<file path="src/rtl/memory_access_sequencer.sv">
// rtl/memory_access_sequencer.sv - load/store mode sequencer in front of the memory controller
// Optional word-store fast path: define MEMORY_SEQUENCER_WORD_STORE_FASTPATH_EN.
module memory_access_sequencer #(
  parameter int READ_LATENCY = 1
) (
  input  logic        clock,
  input  logic        reset,
  input  logic        reqValid,
  output logic        reqReady,
  input  logic        reqIsStore,
  input  logic [2:0]  reqFunct3,
  input  logic [31:0] reqRs1,
  input  logic [31:0] reqRs2,
  input  logic [31:0] reqImmediateI,
  input  logic [31:0] reqImmediateS,
  output logic [1:0]  memoryMode,
  output logic [2:0]  funct3,
  output logic [31:0] rs1,
  output logic [31:0] rs2,
  output logic [31:0] immediateI,
  output logic [31:0] immediateS,
  input  logic [31:0] memoryOutput,
  input  logic        memoryUnalignedAccess,
  input  logic        memoryBadFunct3,
  output logic        rdWriteEnable,
  output logic [31:0] rdValue,
  output logic        accessDone,
  output logic        errorHalt,
  output logic [1:0]  errorCause
);

  localparam logic [1:0] MODE_NOP           = 2'd0;
  localparam logic [1:0] MODE_LOAD          = 2'd1;
  localparam logic [1:0] MODE_STORE_PRELOAD = 2'd2;
  localparam logic [1:0] MODE_STORE         = 2'd3;

  localparam logic [2:0] LOAD_LAST = 3'(READ_LATENCY);
  localparam logic [2:0] PRE_LAST  = 3'(READ_LATENCY - 1);

  typedef enum logic [2:0] {
    S_IDLE,
    S_LOAD_WAIT,
    S_STORE_PRE,
    S_STORE_WRITE,
    S_ERROR
  } state_t;

  state_t      state_q, state_d;
  logic [2:0]  wait_q, wait_d;
  logic [1:0]  mode_q, mode_d;
  logic [2:0]  funct3_q, funct3_d;
  logic [31:0] rs1_q, rs1_d;
  logic [31:0] rs2_q, rs2_d;
  logic [31:0] imm_i_q, imm_i_d;
  logic [31:0] imm_s_q, imm_s_d;
  logic [31:0] rd_value_q, rd_value_d;
  logic        rd_we_q, rd_we_d;
  logic        done_q, done_d;
  logic        halt_q, halt_d;
  logic [1:0]  cause_q, cause_d;
  logic        ready_q, ready_d;
  logic        fault;
  logic        fast_store;

`ifdef MEMORY_SEQUENCER_WORD_STORE_FASTPATH_EN
  // Only the low two address bits matter for word alignment.
  logic [1:0] store_addr_lo;
  assign store_addr_lo = reqRs1[1:0] + reqImmediateS[1:0];
  assign fast_store    = (reqFunct3 == 3'b010) && (store_addr_lo == 2'b00);
`else
  assign fast_store = 1'b0;
`endif

  assign fault = memoryUnalignedAccess || memoryBadFunct3;

  always_comb begin
    state_d    = state_q;
    wait_d     = wait_q;
    funct3_d   = funct3_q;
    rs1_d      = rs1_q;
    rs2_d      = rs2_q;
    imm_i_d    = imm_i_q;
    imm_s_d    = imm_s_q;
    rd_value_d = rd_value_q;
    rd_we_d    = 1'b0;
    done_d     = 1'b0;
    halt_d     = halt_q;
    cause_d    = cause_q;

    case (state_q)
      S_IDLE: begin
        if (reqValid) begin
          funct3_d = reqFunct3;
          rs1_d    = reqRs1;
          rs2_d    = reqRs2;
          imm_i_d  = reqImmediateI;
          imm_s_d  = reqImmediateS;
          wait_d   = 3'd0;
          if (!reqIsStore) state_d = S_LOAD_WAIT;
          else if (fast_store) state_d = S_STORE_WRITE;
          else state_d = S_STORE_PRE;
        end
      end
      S_LOAD_WAIT: begin
        if (fault) begin
          state_d = S_ERROR;
        end else if (wait_q == LOAD_LAST) begin
          rd_value_d = memoryOutput;
          rd_we_d    = 1'b1;
          done_d     = 1'b1;
          state_d    = S_IDLE;
        end else begin
          wait_d = wait_q + 3'd1;
        end
      end
      S_STORE_PRE: begin
        if (fault) state_d = S_ERROR;
        else if (wait_q == PRE_LAST) state_d = S_STORE_WRITE;
        else wait_d = wait_q + 3'd1;
      end
      S_STORE_WRITE: begin
        if (fault) begin
          state_d = S_ERROR;
        end else begin
          done_d  = 1'b1;
          state_d = S_IDLE;
        end
      end
      default: state_d = S_ERROR;
    endcase

    // Cause bits are only merged on the transition into ERROR; flags are ignored afterwards.
    if (state_q != S_ERROR && state_q != S_IDLE && fault) begin
      halt_d  = 1'b1;
      cause_d = cause_q | {memoryBadFunct3, memoryUnalignedAccess};
    end

    case (state_d)
      S_LOAD_WAIT:   mode_d = MODE_LOAD;
      S_STORE_PRE:   mode_d = MODE_STORE_PRELOAD;
      S_STORE_WRITE: mode_d = MODE_STORE;
      default:       mode_d = MODE_NOP;
    endcase
    ready_d = (state_d == S_IDLE);
  end

  always_ff @(posedge clock) begin
    if (reset) begin
      state_q    <= S_IDLE;
      wait_q     <= 3'd0;
      mode_q     <= MODE_NOP;
      funct3_q   <= 3'd0;
      rs1_q      <= 32'd0;
      rs2_q      <= 32'd0;
      imm_i_q    <= 32'd0;
      imm_s_q    <= 32'd0;
      rd_value_q <= 32'd0;
      rd_we_q    <= 1'b0;
      done_q     <= 1'b0;
      halt_q     <= 1'b0;
      cause_q    <= 2'd0;
      ready_q    <= 1'b1;
    end else begin
      state_q    <= state_d;
      wait_q     <= wait_d;
      mode_q     <= mode_d;
      funct3_q   <= funct3_d;
      rs1_q      <= rs1_d;
      rs2_q      <= rs2_d;
      imm_i_q    <= imm_i_d;
      imm_s_q    <= imm_s_d;
      rd_value_q <= rd_value_d;
      rd_we_q    <= rd_we_d;
      done_q     <= done_d;
      halt_q     <= halt_d;
      cause_q    <= cause_d;
      ready_q    <= ready_d;
    end
  end

  assign reqReady      = ready_q;
  assign memoryMode    = mode_q;
  assign funct3        = funct3_q;
  assign rs1           = rs1_q;
  assign rs2           = rs2_q;
  assign immediateI    = imm_i_q;
  assign immediateS    = imm_s_q;
  assign rdWriteEnable = rd_we_q;
  assign rdValue       = rd_value_q;
  assign accessDone    = done_q;
  assign errorHalt     = halt_q;
  assign errorCause    = cause_q;

endmodule

</file>
<file path="config.mk">
export PLATFORM = ihp-sg13g2
export DESIGN_NAME = memory_access_sequencer
export DESIGN_NICKNAME = d
export VERILOG_FILES = /design/src/rtl/memory_access_sequencer.sv
export SDC_FILE = /design/constraint.sdc
export NUM_CORES = 1
export LEC_CHECK = 0
export ABC_CLOCK_PERIOD_IN_PS = 1100
export BUFFER_PORTS_ARGS = -buffer_cell sg13g2_buf_2
export CORE_UTILIZATION = 45
export DETAILED_ROUTE_END_ITERATION = 10
export PLACE_DENSITY = 0.78
export SLEW_MARGIN = 30
export SYNTH_ARGS = -nofsm -noshare
export SYNTH_HDL_FRONTEND = slang
export SYNTH_SLANG_ARGS = --single-unit
</file>
<file path="constraint.sdc">
create_clock -name clock -period 1.1 [get_ports clock]
set_clock_uncertainty 0.15 [all_clocks]
set_input_delay 0 -clock clock [delete_from_list [all_inputs] [get_ports clock]]
set_output_delay 0 -clock clock [all_outputs]
set_load 0.02 [all_outputs]
</file>
* Word-level counts from Yosys, hierarchy flattened *
Cells that the tools add are included.

storage, ports and cells
  bits of input ports = 169
  logic and storage cells = 62
  output and inout bits = 171
  bits in registers = 177

operators by class
  bitwise operators = 3
  $add $sub $neg = 1
  eq/ne operators = 13
  mux-type cells = 19
  reduce and logical (&&, ||, !) cells = 12

operators by type and width
  operator             number
  $mux 3               11
  $eq 3x2->1 const B   4
  $pmux 3 s4           1
  $ne 2x2->1 const B   5
  $eq 3x1->1 const B   3
  $logic_not 3->1      3
  $pmux 3 s3           1
  $pmux 2 s3           1
  $reduce_and 6->1     1
  $reduce_bool 3->1    2
  $add 3x1->3 const B  1
  $mux 1               3
  $ne 3x3->1 const B   1
  $reduce_and 3->1     1
  $logic_and 1x1->1    2
  $mux 2               1
  $not 1->1            2
  $or 2x2->2           1
  $pmux 1 s2           1
  $reduce_and 2->1     1
  $reduce_or 2->1      1
  $logic_or 1x1->1     1

* Logic depth before layout (Yosys ltp) *
Gate-level depths: netlist of run 1.

  depth in word-level cells = 6
  gate-level depth with buffers = 8
  gate-level depth less buffers = 5

* Worst setup path after synthesis of run 1 *
Ideal clock, no wire load.

  kind = reg2reg
  from = register state_q[2]
  to = register rd_value_q[10], in the netlist rdValue[10]
  data required time = 822 ps
  path slack = -79 ps
  cell stages (with the launch flop) = 9
  setup time = 128 ps
  buffers on the path = 3
  arrival = 901 ps
  period minus slack after synthesis = 1,179 ps
  cells stage by stage = dfrbpq_1 > buf_16 > nor3_2 > nor2b_2 > nor2b_2 > buf_8 > buf_16 > nand2_2 > a21oi_2

between the ends
  longest elaborated chain between the ends = 2

ends and longest elaborated chain
  element                     line  source
  from (decl)                 48    state_t state_q, state_d;
  from (signal assigned)      164   state_q <= state_d;
  $eq 3x1->1                  90    case (state_q)
  $reduce_and 3->1 (no line)  -
  to (signal assigned)        172   rd_value_q <= rd_value_d;
  to (decl)                   56    logic [31:0] rd_value_q, rd_value_d;

No other way between the ends.
A chain may end at the register's enable or synchronous reset.

* Worst setup path after layout of run 1 *
  from = register state_q[1]
  to = register imm_i_q[3], in the netlist immediateI[3]

between the ends
  longest elaborated chain between the ends = 2

ends and longest elaborated chain
  element                     line  source
  $logic_not 3->1             90
  $reduce_and 2->1 (no line)  -
  to (signal assigned)        170   imm_i_q <= imm_i_d;
  to (decl)                   54    logic [31:0] imm_i_q, imm_i_d;

No other way between the ends.

==> qor.yml, run 1 <==
clock_tree:
  max-clock-path-buffers: 3
  cts_sinks: 177
  h-tree-depth: 5
  numCtsBuffers: 49
  cts_tree: "built"
  clk_latency_ns: 0.37
  clockRootBuffer: "buf_8"
  clk_pin_slew_worst_paths_ns: 0.03
die:
  die_h_um: 214
  fp.dieArea_um2: 45800
  core_area_um2: 31000
  die_w_um: 214
  rows: 46
  io_pins: 340
  tap_cells: 0
  initial_utilization: 0.465
finish:
  syn_to_final_growth_pct: 87.6
  mostFrequentLayoutCells: "buf_2 (358), nand2_2 (216), tiehi (177)"
  antenna_cells: 0
  layout_commonest_cell: "buf_2"
  seq_area_um2: 8680
  drive_gt1_frac: 0.538
  multi_input_area_um2: 6060
  final_area_um2: 27100
  fill_cells: 796
  finish.net_count: 1793
critical_path:
  path_max_fanout: 8
  r2r-end: "immediateI[3]$_SDFFE_PP0P_"
  crit_chain: "nand2b_2 > nor3_2 > buf_8 > buf_8 > buf_8 > nand2_1 > a21oi_1"
  start_kind: "flip-flop"
  critPathSlowestCell: "dfrbpq_2"
  critPathMaxStageDelay_ns: 0.20
  crit_type: "flip-flop to flip-flop"
  arrival_ns: 1.40
  cp_common_cell: "buf_8"
  r2r_cells: 7
  end_kind: "flip-flop"
  cp.required_ns: 1.18
  rrSetupSlack_ns: -0.22
  rr_startpoint: "state_q[1]$_SDFF_PP0_"
routing:
  drtPass1Iterations: 5
  vias_per_cell: 5.91
  route.detailed.drc: 0
  wl_per_cell_um: 35.6
  detail-route-antenna-nets: 0
  drt_iter0_markers: 852
  vias: 9671
  routed_wl_mm: 58.2
pwr:
  power.density_nw_per_um2: 718
  p_leak_uw: 0.609
  vdd_drop_max_mv: 9.28
yosys:
  yosys.area.top_type_share: 0.601
  synth_warnings: 1
  synth_area_per_cell_um2: 18.1
  yosysSeqAreaShare: 0.601
  ys_top_cells_by_area: "dfrbpq_1 (60%), nand2_1 (15%), a21oi_1 (9.2%), buf_8 (3.6%), a21oi_2 (3.0%)"
  synth-seq-cells: 177
  yosysUniqueCellTypes: 28
  synthCells: 795
  yosys.area.top_type: "dfrbpq_1"
  synth_area_um2: 14400
min_path:
  hold_class: "input pin to flip-flop"
  hold_depth: 4
  min_from: "reqRs2[22]"
  worstHoldEndpoint: "rs2[22]$_SDFFE_PP0P_"
global_route:
  grt_pass1_wl_mm: 68.6
  grt_usage: 0.132
  overflow: 0
  grt_max_degree: 17
  antenna_found_initial: 0
  grt_pass1_vias: 8909
sta:
  final-setup-viol-count: 169
  worstMarginPinSlew_ns: 0.284
  maxSlewViolCount: 0
  fin_ws_ns: -0.219
  hold_ws_ns: 0.0360
  fin_crit_ns: 1.32
  fmaxAchievable_mhz: 758
  hold_viol: 0
  rsz0062_at_grt: "yes"
  period_share: 1.20
  relSlewSlack: 0.887
  drv_fanout: 1
run_status:
  violations: "fanout limit, setup timing"
  status: "complete, but fails checks"
run:
  maxCapViolations: 0
placed_design:
  io_buffers: 339
  dp_hpwl_mm: 29.0
  place_worst_setup_slack_ns: -0.126
  postPlaceCellArea_um2: 19200
  place.gp.congestion: 0.581
## power by group
part | internal (uW) | switching (uW) | total, uW
logic | 1790 | 1550 | 3350
registers | 9170 | 186 | 9360
clock network | 4360 | 2360 | 6720
## through the flow
step	instances	utilization	power [uW]	TNS, ns
global route	1637	0.871	19800	-28.13
CTS	1618	0.799	18300	-8.77
global placement	1372	0.617	11000	-3.92
floorplan	971	-	10300	-4.15
finish	1637	0.871	19400	-18.27
detailed placement	1372	0.617	11000	-8.58
## layer usage
metal	wire length, um	track usage
Metal5	20	0
Metal2	30500	0.347
Metal4	5090	0.00733
Metal3	22700	0.191
## how the worst max path moves through the flow
| stage | startpoint | endpoint | slack, ns | depth (start not counted) |
|---|---|---|---|---|
| 2_1_floorplan | state_q[2]$_SDFF_PP0_ | rdValue[10]$_SDFFE_PP0P_ | -0.04 | 8 |
| 3_3_place_gp | state_q[1]$_SDFF_PP0_ | immediateI[0]$_SDFFE_PP0P_ | -0.06 | 7 |
| 3_5_place_dp | state_q[1]$_SDFF_PP0_ | immediateS[9]$_SDFFE_PP0P_ | -0.13 | 7 |
| 4_1_cts | state_q[1]$_SDFF_PP0_ | rs1[9]$_SDFFE_PP0P_ | -0.08 | 7 |
| 5_1_grt | state_q[1]$_SDFF_PP0_ | immediateI[3]$_SDFFE_PP0P_ | -0.31 | 7 |
| 6_report | state_q[1]$_SDFF_PP0_ | immediateI[3]$_SDFFE_PP0P_ | -0.22 | 7 |
## layout make-up
type | count | share of cell area
clock buffer | 49 | 0.0556
clock inverter | 15 | 0.00302
inverter | 6 | 0.00121
multi-input combinational | 549 | 0.224
sequential | 177 | 0.321
tie | 177 | 0.0475
timing repair buffer | 664 | 0.348
## what timing repair did
action,CTS,global route
setup buffers,13,19
setup endpoints to repair,154,169
gates resized for setup,165,316
endpoints found under the hold margin,177,22
hold buffers,169,1
pin swaps,47,118
## synth_stat cells (all sizes together)
cell,number
nand3,1
nor3,3
nor2b,4
tiehi,1
nand2b,9
or3,1
a221oi,1
nand2,329
buf,62
a22oi,2
dfrbpq,177
a21oi,176
o21ai,5
nand4,2
or2,2
nor4,1
nor2,13
inv,6
## state kept, by name (all words and copies together), names as in the netlist, 2 cells and up
| register | flops |
|---|---|
| rs2 | 32 |
| memoryMode | 2 |
| immediateS | 32 |
| rs1 | 32 |
| rdValue | 32 |
| funct3 | 3 |
| errorCause | 2 |
| immediateI | 32 |
| state_q | 3 |
| wait_q | 3 |
## kinds of logic after synthesis
kind of cell / after synthesis / share of synthesized area
and+or+nand+nor: 365 / 0.198
AOI/OAI and AO/OA: 184 / 0.128
DFF: 177 / 0.601
buffers and inverters: 68 / 0.0728
other: 1 / 0.000503
## critical path, delay by kind of cell, from the launching register on
family / cells / cell delay, ns
flip-flops: 1 / 0.20
AND/OR/NAND/NOR: 3 / 0.37
AO/OA/AOI/OAI: 1 / 0.12
buffers and inverters: 3 / 0.34
(Power assumes the default switching activity.)
==> inputs of run 2 (changes only) <==
--- a/config.mk
+++ b/config.mk
@@ -14,3 +14,4 @@
 export SYNTH_ARGS = -nofsm -noshare
 export SYNTH_HDL_FRONTEND = slang
 export SYNTH_SLANG_ARGS = --single-unit
+export TNS_END_PERCENT = 50
==> qor.yml, run 2 (same netlist as run 1, synthesis figures left out) <==
pwr:
  power_frac_seq: 0.493
  p_sw_frac: 0.203
  p_leak_uw: 0.649
  combPwrFrac: 0.158
  clockPowerShare: 0.350
  power.switching_uw: 3850
  vdd_drop_max_mv: 18.9
  p_int_uw: 15100
  power.density_nw_per_um2: 729
sta:
  setup_tns_ns: -11.41
  fmaxAchievable_mhz: 802
  period_share: 1.13
  final-setup-viol-count: 164
  maxSlewViolCount: 0
  fin_crit_ns: 1.25
  relSlewSlack: 0.891
  hold_viol: 0
  drv_fanout: 1
  rsz0062_at_grt: "yes"
  worstMarginPinSlew_ns: 0.274
  fin_ws_ns: -0.148
clock_tree:
  clockRootBuffer: "buf_8"
  cts_sinks: 177
  clk_latency_ns: 0.37
  numCtsBuffers: 49
  cts_tree: "built"
  max-clock-path-buffers: 3
  clk_pin_slew_worst_paths_ns: 0.03
  h-tree-depth: 5
routing:
  routed_wl_mm: 53.8
  wl_metal3_mm: 20.9
  wl_per_cell_um: 33.0
  metal2_length_mm: 28.1
  drtPass1Iterations: 4
  drt_iter0_markers: 714
  detail-route-antenna-nets: 0
  vias_per_cell: 5.69
  wl_metal4_mm: 4.72
  route.detailed.drc: 0
  vias: 9282
critical_path:
  critPathSlowestCell: "dfrbpq_2"
  arrival_ns: 1.33
  cp_common_cell: "buf_16"
  start_kind: "flip-flop"
  path_max_fanout: 8
  end_kind: "flip-flop"
  crit_type: "flip-flop to flip-flop"
  crit_chain: "nand2b_2 > nor3_2 > buf_8 > buf_16 > buf_16 > nand2_1 > a21oi_1"
  cp-startpoint: "state_q[1]$_SDFF_PP0_"
  rr_startpoint: "state_q[1]$_SDFF_PP0_"
  critPathMaxStageDelay_ns: 0.19
  cp.required_ns: 1.18
finish:
  syn_to_final_growth_pct: 80.3
  mostFrequentLayoutCells: "buf_2 (361), nand2_1 (178), tiehi (177)"
  layout_commonest_cell: "buf_2"
  final_util: 0.838
  antenna_cells: 0
  drive_gt1_frac: 0.467
  finish.net_count: 1786
  final_area_um2: 26000
die:
  io_pins: 340
  die_h_um: 214
  rows: 46
  initial_utilization: 0.465
  core_area_um2: 31000
  fp.dieArea_um2: 45800
  tap_cells: 0
  die_w_um: 214
run:
  maxCapViolations: 0
global_route:
  grt_max_degree: 17
  antenna_found_initial: 0
  metal2_usage: 0.351
  grt_pass1_wl_mm: 68.3
  use_metal4: 0.00424
  grt_pass1_vias: 8865
  use_metal3: 0.189
  grt_usage: 0.132
  overflow: 0
  grt.busiest_layer: "Metal2"
placed_design:
  place.gp.congestion: 0.581
  postPlaceCellArea_um2: 19200
  dp_hpwl_mm: 29.0
  io_buffers: 339
run_status:
  violations: "fanout limit, setup timing"
  status: "complete, but fails checks"
min_path:
  hold_class: "input pin to flip-flop"
  min_from: "reqImmediateS[4]"
-- run 2: cell count changes in the layout (fill, tap and decap cells not counted), sizes merged --
cell / change
buf: -10
dlygate4sd3: +3
-- run 2: power by group through the flow --
stage | Combinational, uW | Clock [uW] | Sequential, uW
floorplan | 738 | 0 | 9550
global placement | 1600 | 0 | 9360
detailed placement | 1630 | 0 | 9370
CTS | 2420 | 6510 | 9300
global route | 3130 | 6940 | 9360
finish | 2990 | 6630 | 9340
-- run 2: stage by stage --
stage / setup WS [ns] / total power (uW) / cells / hold WS, ns
6_report: -0.148 / 19000 / 1630 / 0.0302
5_1_grt: -0.190 / 19400 / 1630 / -0.0320
4_1_cts: -0.0845 / 18200 / 1618 / -0.303
3_5_place_dp: -0.126 / 11000 / 1372 / 0.0222
3_3_place_gp: -0.0588 / 11000 / 1372 / 0.0180
2_1_floorplan: -0.0357 / 10300 / 971 / -0.0465
-- run 2: path summary, 6_finish.rpt --
path / slack, ns / cells past startpoint / end
max: -0.15 / 7 / rs1[6]$_SDFFE_PP0P_
min: 0.03 / 4 / immediateS[4]$_SDFFE_PP0P_
max reg2reg: -0.15 / 7 / rs1[6]$_SDFFE_PP0P_
min reg2reg: 0.14 / 2 / rs2[13]$_SDFFE_PP0P_
-- run 2: repair_timing --
item,CTS,global route
hold buffers,169,4
hold endpoints to repair,177,55
pin swaps,46,43
cloned,0,0
setup endpoints to repair,154,169
setup buffers,13,9
gates resized for setup,156,177
-- run 2: critical path, delay by kind of cell (launching register included) --
family | cells | cell delay [ns]
AND/OR/NAND/NOR | 3 | 0.35
buffers and inverters | 3 | 0.31
flip-flops | 1 | 0.19
AO/OA/AOI/OAI | 1 | 0.11
-- run 2: routing by layer --
| metal | vias to the layer above | share of wire |
|---|---|---|
| Metal3 | 584 | 0.39 |
| Metal2 | 4492 | 0.52 |
| Metal4 | 2 | 0.088 |
| Metal1 | 4204 | - |
| Metal5 | - | 0.000019 |
-- run 2: area by class of cell --
type	instances	area, um^2
clock buffer	49	1500
clock inverter	15	81.6
fill	859	5040
inverter	6	32.7
multi-input combinational	549	5630
sequential	177	8680
tie	177	1280
timing repair buffer	657	8800
==> inputs of run 3 (changes only) <==
--- a/config.mk
+++ b/config.mk
@@ -7,6 +7,7 @@
 export LEC_CHECK = 0
 export ABC_CLOCK_PERIOD_IN_PS = 1100
 export BUFFER_PORTS_ARGS = -buffer_cell sg13g2_buf_2
+export CORE_ASPECT_RATIO = 0.6
 export CORE_UTILIZATION = 45
 export DETAILED_ROUTE_END_ITERATION = 10
 export PLACE_DENSITY = 0.78
==> qor.yml, run 3 (same netlist as run 1, synthesis figures left out) <==
critical_path:
  path_max_fanout: 8
  cp.required_ns: 1.17
  end_kind: "flip-flop"
  start_kind: "flip-flop"
  arrival_ns: 1.35
  crit_type: "flip-flop to flip-flop"
global_route:
  use_metal3: 0.189
  antenna_found_initial: 0
  grt_max_degree: 17
  grt_pass1_wl_mm: 72.9
  grt.busiest_layer: "Metal2"
  grt_pass1_vias: 9266
  grt_usage: 0.138
  use_metal4: 0.0155
  metal2_usage: 0.364
  overflow: 0
die:
  initial_utilization: 0.459
  io_pins: 340
  fp.dieArea_um2: 46200
  rows: 36
  tap_cells: 0
  core_area_um2: 31400
  die_w_um: 266
  die_h_um: 174
routing:
  vias: 9526
  vias_per_cell: 5.82
  metal2_length_mm: 30.3
  drt_iter0_markers: 859
  routed_wl_mm: 57.9
  drtPass1Iterations: 5
  wl_per_cell_um: 35.4
  wl_metal4_mm: 6.10
  route.detailed.drc: 0
  wl_metal3_mm: 21.3
  detail-route-antenna-nets: 0
sta:
  hold_viol: 0
  relSlewSlack: 0.876
  maxSlewViolCount: 0
  setup_tns_ns: -11.71
  fmaxAchievable_mhz: 781
  fin_crit_ns: 1.28
  rsz0062_at_grt: "yes"
  hold_ws_ns: 0.0267
  worstMarginPinSlew_ns: 0.312
  drv_fanout: 1
  fin_ws_ns: -0.181
  period_share: 1.16
  final-setup-viol-count: 165
finish:
  fill_cells: 872
  finish.net_count: 1793
  syn_to_final_growth_pct: 85.6
  final_cell_count_no_fill: 1637
  layout_commonest_cell: "buf_2"
  drive_gt1_frac: 0.512
  antenna_cells: 0
  mostFrequentLayoutCells: "buf_2 (353), nand2_2 (205), dlygate4sd3_1 (183)"
clock_tree:
  clk_pin_slew_worst_paths_ns: 0.03
  h-tree-depth: 5
  cts_tree: "built"
  numCtsBuffers: 49
  cts_sinks: 177
  clockRootBuffer: "buf_8"
  max-clock-path-buffers: 3
  clk_latency_ns: 0.37
min_path:
  hold_class: "input pin to flip-flop"
pwr:
  power.density_nw_per_um2: 722
  vdd_drop_max_mv: 8.05
  p_leak_uw: 0.637
  finalPower_uw: 19300
placed_design:
  io_buffers: 339
  place_worst_setup_slack_ns: -0.187
  place.gp.congestion: 0.570
  placed_cells: 1370
  dp_hpwl_mm: 29.1
run:
  maxCapViolations: 0
run_status:
  violations: "fanout limit, setup timing"
  status: "complete, but fails checks"
[run 3: cell count changes in the layout (fill, tap and decap cells not counted), sizes merged]
cell | before | now
dlygate4sd3 | 173 | 183
buf | 533 | 530
[run 3: repair_timing]
action / CTS / global route
setup buffers: 13 / 9
resized for setup: 194 / 220
pin swaps: 75 / 68
setup endpoints to repair: 166 / 173
hold buffers: 181 / 2
hold endpoints to repair: 177 / 10
[run 3: worst max-delay path, stage by stage, from the launching register on]
cell and delay (ns):
dfrbpq_2 0.18, nand2b_2 0.12, nor3_2 0.12, buf_2 0.13, buf_16 0.09, buf_16 0.08
buf_1 0.07, nand2_1 0.06, a21oi_1 0.13
[run 3: through the flow]
stage          utilization  instance area, um^2
6_report             0.852                26800
5_1_grt              0.852                26800
4_1_cts              0.805                25300
3_5_place_dp         0.613                19300
3_3_place_gp         0.612                19200
2_1_floorplan            -                15700
[run 3: final timing paths]
path                                             from                         end  slack, ns  cells after the start
worst max register to register  state_q[1]$_SDFF_PP0_  immediateS[2]$_SDFFE_PP0P_      -0.18                      8
worst max-delay path            state_q[1]$_SDFF_PP0_  immediateS[2]$_SDFFE_PP0P_      -0.18                      8
worst min register to register   rs2[27]$_SDFFE_PP0P_        rs2[27]$_SDFFE_PP0P_       0.14                      2
worst min-delay path                       reqRs1[14]        rs1[14]$_SDFFE_PP0P_       0.03                      4
[run 3: metal layers]
layer,vias to the layer above,share of wire
Metal3,635,0.37
Metal5,-,0.0032
Metal2,4648,0.52
Metal4,16,0.11
Metal1,4227,-
[run 3: where the power goes]
| group | switching [uW] | total [uW] | internal (uW) |
|---|---|---|---|
| Sequential | 187 | 9360 | 9170 |
| Clock | 2330 | 6690 | 4360 |
| Combinational | 1540 | 3270 | 1740 |
[run 3: final cells by class]
class	instances	area, um^2	share of cell area
Clock buffer	49	1500	0.0562
Inverter	6	32.7	0.00122
Timing Repair Buffer	664	9270	0.346
Clock inverter	15	81.6	0.00305
Tie cell	177	1280	0.0480
Multi-Input combinational cell	549	5930	0.221
Sequential cell	177	8680	0.324
